==> config.mk <==
export PLATFORM = asap7
export DESIGN_NAME = ai_matmul_sequencer
export DESIGN_NICKNAME = d
export VERILOG_FILES = /design/src/rtl/ai_accel_pkg.sv /design/src/rtl/ai_mac_unit.sv /design/src/rtl/ai_matmul_sequencer.sv
export SDC_FILE = /design/constraint.sdc
export NUM_CORES = 2
export LEC_CHECK = 0
export ABC_CLOCK_PERIOD_IN_PS = 1860
export BUFFER_PORTS_ARGS = -buffer_cell BUFx2_ASAP7_75t_R
export CORE_ASPECT_RATIO = 0.6
export CORE_MARGIN = 1
export CORE_UTILIZATION = 30
export CORNER = TC
export CTS_CLUSTER_SIZE = 8
export DETAILED_ROUTE_END_ITERATION = 6
export PLACE_DENSITY = 0.51
export SETUP_SLACK_MARGIN = 2.0
export SYNTH_ARGS = -nofsm -noshare
export SYNTH_HDL_FRONTEND = slang
export SYNTH_SLANG_ARGS = --single-unit
==> constraint.sdc <==
# times in ps, capacitances in fF
create_clock -name wishbone_clk_i -period 1860 [get_ports wishbone_clk_i]
set_clock_uncertainty 15 [all_clocks]
set_input_delay 558 -clock wishbone_clk_i [delete_from_list [all_inputs] [get_ports wishbone_clk_i]]
set_output_delay 558 -clock wishbone_clk_i [all_outputs]
set_load 0.5 [all_outputs]
==> src/rtl/ai_accel_pkg.sv <==
// Shared constants and types for the matrix accelerator: opcodes, sequencer
// states, Wishbone region selectors and config register offsets.
package ai_accel_pkg;

  localparam logic [7:0] OP_MATMUL = 8'd1;
  localparam logic [7:0] OP_ADD    = 8'd2;

  localparam logic [1:0] REGION_CFG = 2'b00;
  localparam logic [1:0] REGION_A   = 2'b01;
  localparam logic [1:0] REGION_B   = 2'b10;
  localparam logic [1:0] REGION_C   = 2'b11;

  localparam logic [2:0] CFG_OP = 3'd0;
  localparam logic [2:0] CFG_WA = 3'd1;
  localparam logic [2:0] CFG_HA = 3'd2;
  localparam logic [2:0] CFG_WB = 3'd3;
  localparam logic [2:0] CFG_HB = 3'd4;
  localparam logic [2:0] CFG_GO = 3'd5;

  typedef enum logic [2:0] {
    ST_IDLE,
    ST_CHECK,
    ST_ISSUE,
    ST_DRAIN,
    ST_WRITE,
    ST_DONE,
    ST_ERR
  } seq_state_t;

endpackage

==> src/rtl/ai_mac_unit.sv <==
// Registered multiply/add/accumulate for the sequencer. With SEQ_SATURATE_EN
// defined both the product and the running sum clamp to all-ones and set ovf.
module ai_mac_unit #(
  parameter int DATA_W = 32,
  parameter int ACC_W  = 32
) (
  input  logic              clk,
  input  logic              rst,
  input  logic              en,
  input  logic              first,
  input  logic              op_add,
  input  logic [DATA_W-1:0] a,
  input  logic [DATA_W-1:0] b,
  output logic [ACC_W-1:0]  acc
`ifdef SEQ_SATURATE_EN
  ,
  input  logic              clr,
  output logic              ovf
`endif
);

  logic [ACC_W-1:0] base;
  logic [ACC_W-1:0] addend;
  logic [ACC_W-1:0] sum;

`ifdef SEQ_SATURATE_EN
  logic [2*DATA_W-1:0] prod;
  logic [ACC_W:0]      sum_full;
  logic                prod_sat;
  logic                sat;

  assign prod = {{DATA_W{1'b0}}, a} * {{DATA_W{1'b0}}, b};

  always_comb begin
    prod_sat = !op_add && (|prod[2*DATA_W-1:ACC_W]);
    if (op_add) begin
      base   = ACC_W'(a);
      addend = ACC_W'(b);
    end else begin
      base   = first ? '0 : acc;
      addend = prod_sat ? '1 : prod[ACC_W-1:0];
    end
    sum_full = {1'b0, base} + {1'b0, addend};
    sat      = prod_sat || sum_full[ACC_W];
    sum      = sat ? '1 : sum_full[ACC_W-1:0];
  end
`else
  always_comb begin
    if (op_add) begin
      base   = ACC_W'(a);
      addend = ACC_W'(b);
    end else begin
      base   = first ? '0 : acc;
      addend = ACC_W'(a * b);
    end
    sum = base + addend;
  end
`endif

  always_ff @(posedge clk or posedge rst) begin
    if (rst) begin
      acc <= '0;
`ifdef SEQ_SATURATE_EN
      ovf <= 1'b0;
`endif
    end else begin
      if (en) acc <= sum;
`ifdef SEQ_SATURATE_EN
      if (clr) ovf <= 1'b0;
      else if (en && sat) ovf <= 1'b1;
`endif
    end
  end

endmodule

==> src/rtl/ai_matmul_sequencer.sv <==
// Sequencer behind the accelerator "go" register: validates config, walks A/B
// with i/j/k counters and writes C. SEQ_SATURATE_EN adds saturation and ovf_o.
//
// state | meaning
// IDLE  | waiting for go
// CHECK | validate latched config
// ISSUE | one A/B read per cycle, k advancing
// DRAIN | last operand pair lands in the MAC
// WRITE | store acc into C{i,j}, advance j/i
// DONE  | done pulse, success
// ERR   | done pulse with err_o
module ai_matmul_sequencer
  import ai_accel_pkg::*;
#(
  parameter int IDX_W  = 15,
  parameter int DATA_W = 32,
  parameter int ACC_W  = 32
) (
  input  logic               wishbone_clk_i,
  input  logic               wishbone_rst_i,
  input  logic [7:0]         cfg_op_i,
  input  logic [IDX_W-1:0]   cfg_wa_i,
  input  logic [IDX_W-1:0]   cfg_ha_i,
  input  logic [IDX_W-1:0]   cfg_wb_i,
  input  logic [IDX_W-1:0]   cfg_hb_i,
  input  logic               go_i,
  output logic               a_rd_o,
  output logic [2*IDX_W-1:0] a_addr_o,
  input  logic [DATA_W-1:0]  a_data_i,
  output logic               b_rd_o,
  output logic [2*IDX_W-1:0] b_addr_o,
  input  logic [DATA_W-1:0]  b_data_i,
  output logic               c_we_o,
  output logic [2*IDX_W-1:0] c_addr_o,
  output logic [ACC_W-1:0]   c_data_o,
  output logic               busy_o,
  output logic               done_o,
`ifdef SEQ_SATURATE_EN
  output logic               ovf_o,
`endif
  output logic               err_o
);

  seq_state_t       state;
  logic [7:0]       op_q;
  logic [IDX_W-1:0] wa_q, ha_q, wb_q, hb_q;
  logic [IDX_W-1:0] i_q, j_q, k_q, k_nxt, i_nxt, j_nxt;
  logic             issue_first, rd_d, first_d;
  logic             go_acc, is_add, cfg_bad, last_k, last_elem, j_wrap;

  assign go_acc    = go_i && (state == ST_IDLE);
  assign is_add    = (op_q == OP_ADD);
  assign cfg_bad   = !((op_q == OP_MATMUL) || is_add)
                  || (wa_q == '0) || (ha_q == '0) || (wb_q == '0) || (hb_q == '0)
                  || (!is_add && (wa_q != hb_q))
                  || (is_add && ((wa_q != wb_q) || (ha_q != hb_q)));
  assign last_k    = is_add || (k_q == wa_q - IDX_W'(1));
  assign j_wrap    = (j_q == wb_q - IDX_W'(1));
  assign last_elem = j_wrap && (i_q == ha_q - IDX_W'(1));
  assign k_nxt     = k_q + IDX_W'(1);
  assign j_nxt     = j_wrap ? '0 : j_q + IDX_W'(1);
  assign i_nxt     = j_wrap ? i_q + IDX_W'(1) : i_q;

  always_ff @(posedge wishbone_clk_i or posedge wishbone_rst_i) begin
    if (wishbone_rst_i) begin
      state       <= ST_IDLE;
      op_q        <= '0;
      {wa_q, ha_q, wb_q, hb_q} <= '0;
      {i_q, j_q, k_q}          <= '0;
      issue_first <= 1'b0;
      rd_d        <= 1'b0;
      first_d     <= 1'b0;
      a_rd_o      <= 1'b0;
      b_rd_o      <= 1'b0;
      a_addr_o    <= '0;
      b_addr_o    <= '0;
      c_we_o      <= 1'b0;
      c_addr_o    <= '0;
      busy_o      <= 1'b0;
      done_o      <= 1'b0;
      err_o       <= 1'b0;
    end else begin
      // read data returns one cycle after the strobe, so the MAC enable trails it
      rd_d    <= a_rd_o;
      first_d <= issue_first;
      case (state)
        ST_IDLE: begin
          done_o <= 1'b0;
          if (go_acc) begin
            op_q   <= cfg_op_i;
            wa_q   <= cfg_wa_i;
            ha_q   <= cfg_ha_i;
            wb_q   <= cfg_wb_i;
            hb_q   <= cfg_hb_i;
            busy_o <= 1'b1;
            err_o  <= 1'b0;
            state  <= ST_CHECK;
          end
        end
        ST_CHECK: begin
          if (cfg_bad) begin
            err_o  <= 1'b1;
            done_o <= 1'b1;
            state  <= ST_ERR;
          end else begin
            {i_q, j_q, k_q} <= '0;
            issue_first <= 1'b1;
            a_rd_o      <= 1'b1;
            b_rd_o      <= 1'b1;
            a_addr_o    <= '0;
            b_addr_o    <= '0;
            state       <= ST_ISSUE;
          end
        end
        ST_ISSUE: begin
          issue_first <= 1'b0;
          if (last_k) begin
            a_rd_o <= 1'b0;
            b_rd_o <= 1'b0;
            state  <= ST_DRAIN;
          end else begin
            k_q      <= k_nxt;
            a_addr_o <= {i_q, k_nxt};
            b_addr_o <= {k_nxt, j_q};
          end
        end
        ST_DRAIN: begin
          c_we_o   <= 1'b1;
          c_addr_o <= {i_q, j_q};
          state    <= ST_WRITE;
        end
        ST_WRITE: begin
          c_we_o <= 1'b0;
          if (last_elem) begin
            done_o <= 1'b1;
            state  <= ST_DONE;
          end else begin
            i_q         <= i_nxt;
            j_q         <= j_nxt;
            k_q         <= '0;
            issue_first <= 1'b1;
            a_rd_o      <= 1'b1;
            b_rd_o      <= 1'b1;
            a_addr_o    <= is_add ? {i_nxt, j_nxt} : {i_nxt, {IDX_W{1'b0}}};
            b_addr_o    <= is_add ? {i_nxt, j_nxt} : {{IDX_W{1'b0}}, j_nxt};
            state       <= ST_ISSUE;
          end
        end
        ST_DONE, ST_ERR: begin
          done_o <= 1'b0;
          busy_o <= 1'b0;
          state  <= ST_IDLE;
        end
        default: state <= ST_IDLE;
      endcase
    end
  end

  ai_mac_unit #(.DATA_W(DATA_W), .ACC_W(ACC_W)) u_mac (
    .clk    (wishbone_clk_i),
    .rst    (wishbone_rst_i),
    .en     (rd_d),
    .first  (first_d),
    .op_add (is_add),
    .a      (a_data_i),
    .b      (b_data_i),
    .acc    (c_data_o)
`ifdef SEQ_SATURATE_EN
    ,
    .clr    (go_acc),
    .ovf    (ovf_o)
`endif
  );

endmodule

### After elaboration in Yosys (flattened, before gate mapping)

Cells that the tools add are included.

* output and inout bits: 128
* bits in registers: 246
* word-level logic and storage cells: 127
* input port bits: 135

* reduce and logical (&&, ||, !) cells: 37
* add/sub/neg operators: 7
* multiply operators: 1
* mux-type cells: 40
* equality and inequality tests: 21

Operator list (count)
* $mux 30: 6
* $pmux 30 s3: 2
* $mux 15: 8
* $mux 32: 3
* $logic_not 15->1: 4
* $pmux 15 s2: 2
* $add 15x1->15 const B: 3
* $eq 15x15->1: 3
* $ne 15x15->1: 3
* $pmux 15 s3: 1
* $sub 15x1->15 const B: 3
* $add 32x32->32: 1
* $mul 32x32->32: 1
* $pmux 3 s5: 1
* $ne 2x2->1 const B: 7
* $mux 3: 4
* $reduce_and 3->1: 4
* $eq 3x3->1 const B: 3
* $logic_or 1x1->1: 9
* $pmux 1 s3: 3
* $eq 8x1->1 const B: 1
* $eq 8x2->1 const B: 1
* $reduce_and 4->1: 2
* $reduce_bool 2->1: 4
* 11 further kinds: 27

### Longest topological paths before layout

* depth in word-level cells: 11
* gate-level depth with buffers: 42
* mapped depth without buffers: 38

### By module

A second synthesis with hierarchy kept.

* cells, all modules: 4214
* area, all modules: 496.245 um^2

Modules (own cells, without submodules)
* ai_mac_unit: cells each 2806, times used 1, seq. area each 12.131 um^2, area an instance 299.065 um^2
* ai_matmul_sequencer: cells each 1408, times used 1, seq. area each 81.123 um^2, area an instance 197.180 um^2

### Least setup slack after synthesis

OpenSTA, ideal clock, no wires.

* kind: input-to-reg
* from: input port a_data_i[2]
* to: register u_mac.acc[31]
* path buffers: 4
* arrival time: 1847.7 ps
* setup time: 19.1 ps
* stages: 37
* data required time: 1825.9 ps
* slack: -21.8 ps
* path through: BUFx2 > BUFx2 > BUFx2 > BUFx2 > AND2x2 > FAx1 > FAx1 > FAx1 > OR3x1 > INVx1 > NOR2x1 > XOR2x2 > FAx1 > INVx1 > FAx1 > XNOR2x2 > OR2x2 > AO21x1 > AO21x1 > AO21x1 > AO21x1 > AND2x2 > OA21x2 > MAJx2 > MAJx2 > INVx1 > FAx1 > XNOR2x2 > XNOR2x2 > XNOR2x2 > XNOR2x2 > XNOR2x2 > XNOR2x2 > XNOR2x2 > OA21x2 > OA31x2 > OA31x2

* cells in the longest elaborated chain, start to end: 3
* elaborated cells on any way between the ends: 4
* those cells by class: 1 x add/sub; 1 x mul; 2 x mux

RTL lines
* from (decl): line ai_matmul_sequencer.sv:29 `input logic [DATA_W-1:0] a_data_i,`
* $mul 32x32->32: line ai_mac_unit.sv:54 `addend = ACC_W'(a * b);`
* $mux 32: line ai_mac_unit.sv:49 `if (op_add) begin`
* $add 32x32->32 *: line ai_mac_unit.sv:56 `sum = base + addend;`
* to (signal assigned): line ai_mac_unit.sv:67 `if (en) acc <= sum;`
* to (decl): line ai_mac_unit.sv:14 `output logic [ACC_W-1:0] acc`

Mark *: on every way between the ends. The rest lies on a longest branch, timed or not.
A chain may end at the register's enable or synchronous reset.

### Worst setup path in the final report

* from: input port b_data_i[4]
* to: register u_mac.acc[31]

* cells in the longest elaborated chain, start to end: 3

RTL lines
* from (decl): line ai_matmul_sequencer.sv:32 `input logic [DATA_W-1:0] b_data_i,`
* $mul 32x32->32: line ai_mac_unit.sv:54
* $mux 32 *: line ai_mac_unit.sv:49
* $add 32x32->32 *: line ai_mac_unit.sv:56

Marked as above.

==> flow_summary.yaml <==
timing:
  finalHoldViolCount: 0
  finalSetupViolCount: 0
  rsz_0062_raised_after_global_routing: "false"
  hold_slack_ps: 35.9
  finalCritPeriodShare_pct: 97.6
  maxClockFrequency_mhz: 551
  max_slew_margin_pct: -20.6
  maxSlewViolCount: 55
  transition_at_the_pin_with_the_smallest_max_transition_slack_ps: 386
  min_period_ps: 1815
setup_path:
  critPathRequiredTime_ps: 1908
  start_kind: "input pin"
  worstSetupPathType: "in2reg"
  critPathMaxFanout: 14
  worstReg2RegStart: "op_q[7]"
  worst-r2r-setup-slack_ps: 837
  largest_stage_delay_on_the_critical_path_ps: 74
  cpMostUsedCell: "FAx1_ASAP7_75t_R"
  timing.critical_path.arrival_ps: 1863
  register_to_register_path_depth: 29
  crit-reg2reg-capture: "u_mac.acc[27]"
  cp_slowest_cell: "FAx1_ASAP7_75t_R"
  worst_setup_path_end_kind: "flop"
synthesis:
  share_of_the_synthesized_area_in_the_top_cell_type_pct: 19.5
  netlist.top_cell.by_area: "DFFASRHQNx1_ASAP7_75t_R"
  netlist_instances: 4015
  synth_adder_area_share_pct: 18.7
  synth_simple_gate_area_share_pct: 23.5
  synth_compound_area_share_pct: 14.0
  number_of_storage_elements_in_the_synthesis_netlist: 246
  synth_most_common_cell: "INVx1_ASAP7_75t_R"
  yosys-top-cells-count: "840 x INVx1_ASAP7_75t_R, 574 x AND2x2_ASAP7_75t_R, 407 x FAx1_ASAP7_75t_R, 248 x XNOR2x2_ASAP7_75t_R, 246 x DFFASRHQNx1_ASAP7_75t_R"
  dominantRegCellSynth: "DFFASRHQNx1_ASAP7_75t_R"
  largest_family_of_logic_cells_by_synthesized_area: "simple AND/OR/NAND/NOR gates"
  synth-xor-area-share_pct: 13.2
  ys.warnings.count: 1
  synth_async_sr_flop_share_pct: 100
  post_synth_main_area_contributors: "DFFASRHQNx1_ASAP7_75t_R 19%, FAx1_ASAP7_75t_R 17%, AND2x2_ASAP7_75t_R 10%"
  synth_sequential_area_ratio_pct: 19.5
  syn_area_um2: 479
  synth.distinct_cells: 43
  synth_area_per_cell_um2: 0.119
layout:
  areaGrowthSynthToFinish_pct: 10.6
  final.fill_count: 7753
  layout-drive-gt1-share_pct: 39.8
  design.final.nets: 4990
  antenna_cells: 0
detailed_routing:
  drc_violation_count_after_routing: 0
  first_pass_iters: 4
  detailroute.via_count: 36200
  post_drt_via_cell_ratio: 7.55
  postRouteWirelength_um: 14500
  drt-wirelength-per-cell_um: 3.03
  drtAntennaViolNets: 0
  detail_route.iter0.violations: 813
clock_tree:
  cts_repair_resize_count: 0
  clkTransAtPathRegs_ps: 11
  post_cts.repair.setup_buffers: 0
  tritoncts: "built"
  cts_buffer_depth: 3
  clock_latency_ps: 85
  clkSinkCount: 246
  cts_inserted_buffers: 36
  cts_max_level: 2
  cts-root-buf: "BUFx16f_ASAP7_75t_R"
run:
  maxCapViolCount: 0
die:
  die_w_um: 53.6
  core_area_mm2: 0.00159
  floorplan.rows: 114
  top_level_ports: 263
  die_h_um: 32.9
  die-area_mm2: 0.00176
  effective_utilization_at_floorplan_pct: 30.2
min_path:
  worstHoldEndpoint: "first_d"
  timing.hold.worst.class: "reg2reg"
  hold_path.startpoint: "issue_first"
  min_path_cells: 1
placement:
  routabilityCongestion: 0.610
  place.port_buffers: 262
  dp.final_hpwl_um: 12100
global_routing:
  grt_first_pass_wirelength_um: 20800
  grt_max_degree: 123
  track_usage_pct: 9.78
  via_count_of_the_first_global_routing_pass: 31400
  grt-ovfl-total: 0
run_status:
  outcome: "finished, violations left"
  violations: "slew limit"
worst max path at each step:
stage / slack [ps] / cells after the start / from / endpoint
after global routing: 4 / 40 / b_data_i[4] / u_mac.acc[31]
after CTS: 68 / 40 / b_data_i[4] / u_mac.acc[31]
after floorplan: 6 / 37 / a_data_i[2] / u_mac.acc[31]
final: 45 / 40 / b_data_i[4] / u_mac.acc[31]
after global placement: -30 / 40 / b_data_i[4] / u_mac.acc[31]
after detailed placement: -22 / 40 / b_data_i[4] / u_mac.acc[31]
cell families after synthesis:
group,Yosys count
simple gates,1251
buf+inv,1070
compound gates,600
fa+ha+maj,455
xor+xnor,392
flops,246
other cells,1
metrics by stage:
step | util [%] | setup WS (ps) | cell area (µm²) | TNS, ps | instances
after floorplan | - | 5.58 | 489 | 0 | 4260
after global placement | 32.4 | -30.2 | 513 | -30.2 | 4754
after detailed placement | 32.4 | -21.5 | 513 | -21.5 | 4754
after CTS | 33.4 | 68.5 | 529 | 0 | 4794
after global routing | 33.4 | 3.80 | 529 | 0 | 4794
final | 33.4 | 45.0 | 529 | 0 | 4794
flip-flops by register name, indices dropped and copies added (netlist names), 15 cells and up:
signal,flops
c_addr_o,30
wb_q,15
a_addr_o,30
k_q,15
wa_q,15
b_addr_o,30
i_q,15
hb_q,15
ha_q,15
u_mac.acc,32
j_q,15
timing repair:
| action | CTS | global route |
|---|---|---|
| hold buffers | 0 | 0 |
| endpoints found under the setup margin | 0 | 1 |
| endpoints found under the hold margin | 0 | 0 |
critical path, delay by kind of cell:
| family | cells | cell delay [ps] |
|---|---|---|
| adders and majority gates | 14 | 590 |
| buffers and inverters | 10 | 241 |
| xor gates and xnor gates | 7 | 228 |
| and+or+nand+nor | 4 | 118 |
| AOI/OAI and AO/OA | 5 | 115 |
cell usage in the layout (no fill, tap or decap), drive strengths merged, types with 9 or more instances in the layout:
master	count
NAND2	236
OA21	190
NAND3	12
AO22	9
MAJ	48
NOR2	87
XNOR2	252
OR2	60
AOI21	78
XOR2	140
FA	407
OR4	28
OR5	18
INV	842
BUF	417
AO221	15
TIEHI	246
OAI21	71
AND2	574
AND4	34
OA211	63
DFFASRHQN	246
AND3	106
OR3	85
AO21	128
metal layers:
| layer | track usage, % | vias up | wire (µm) |
|---|---|---|---|
| M7 | 0 | - | 0 |
| M6 | 0 | 0 | 1 |
| M5 | 1.36 | 4 | 346 |
| M4 | 4.35 | 305 | 1930 |
| M3 | 15.3 | 2575 | 5660 |
| M2 | 27.6 | 21300 | 6610 |
| M1 | - | 12000 | - |
area by class of cell:
class | count | area, µm² | share of cell area (%)
Multi-Input combinational cell | 2698 | 331 | 62.6
Tap cell | 344 | 10.0 | 1.90
Timing Repair Buffer | 380 | 30.6 | 5.79
Sequential cell | 246 | 93.3 | 17.6
Inverter | 840 | 36.8 | 6.95
Clock buffer | 37 | 15.3 | 2.90
Clock inverter | 3 | 0.846 | 0.160
Tie cell | 246 | 10.8 | 2.03
Power is not shown: default switching activity piles up to over one toggle a cycle in this logic, so the estimate is an artifact.
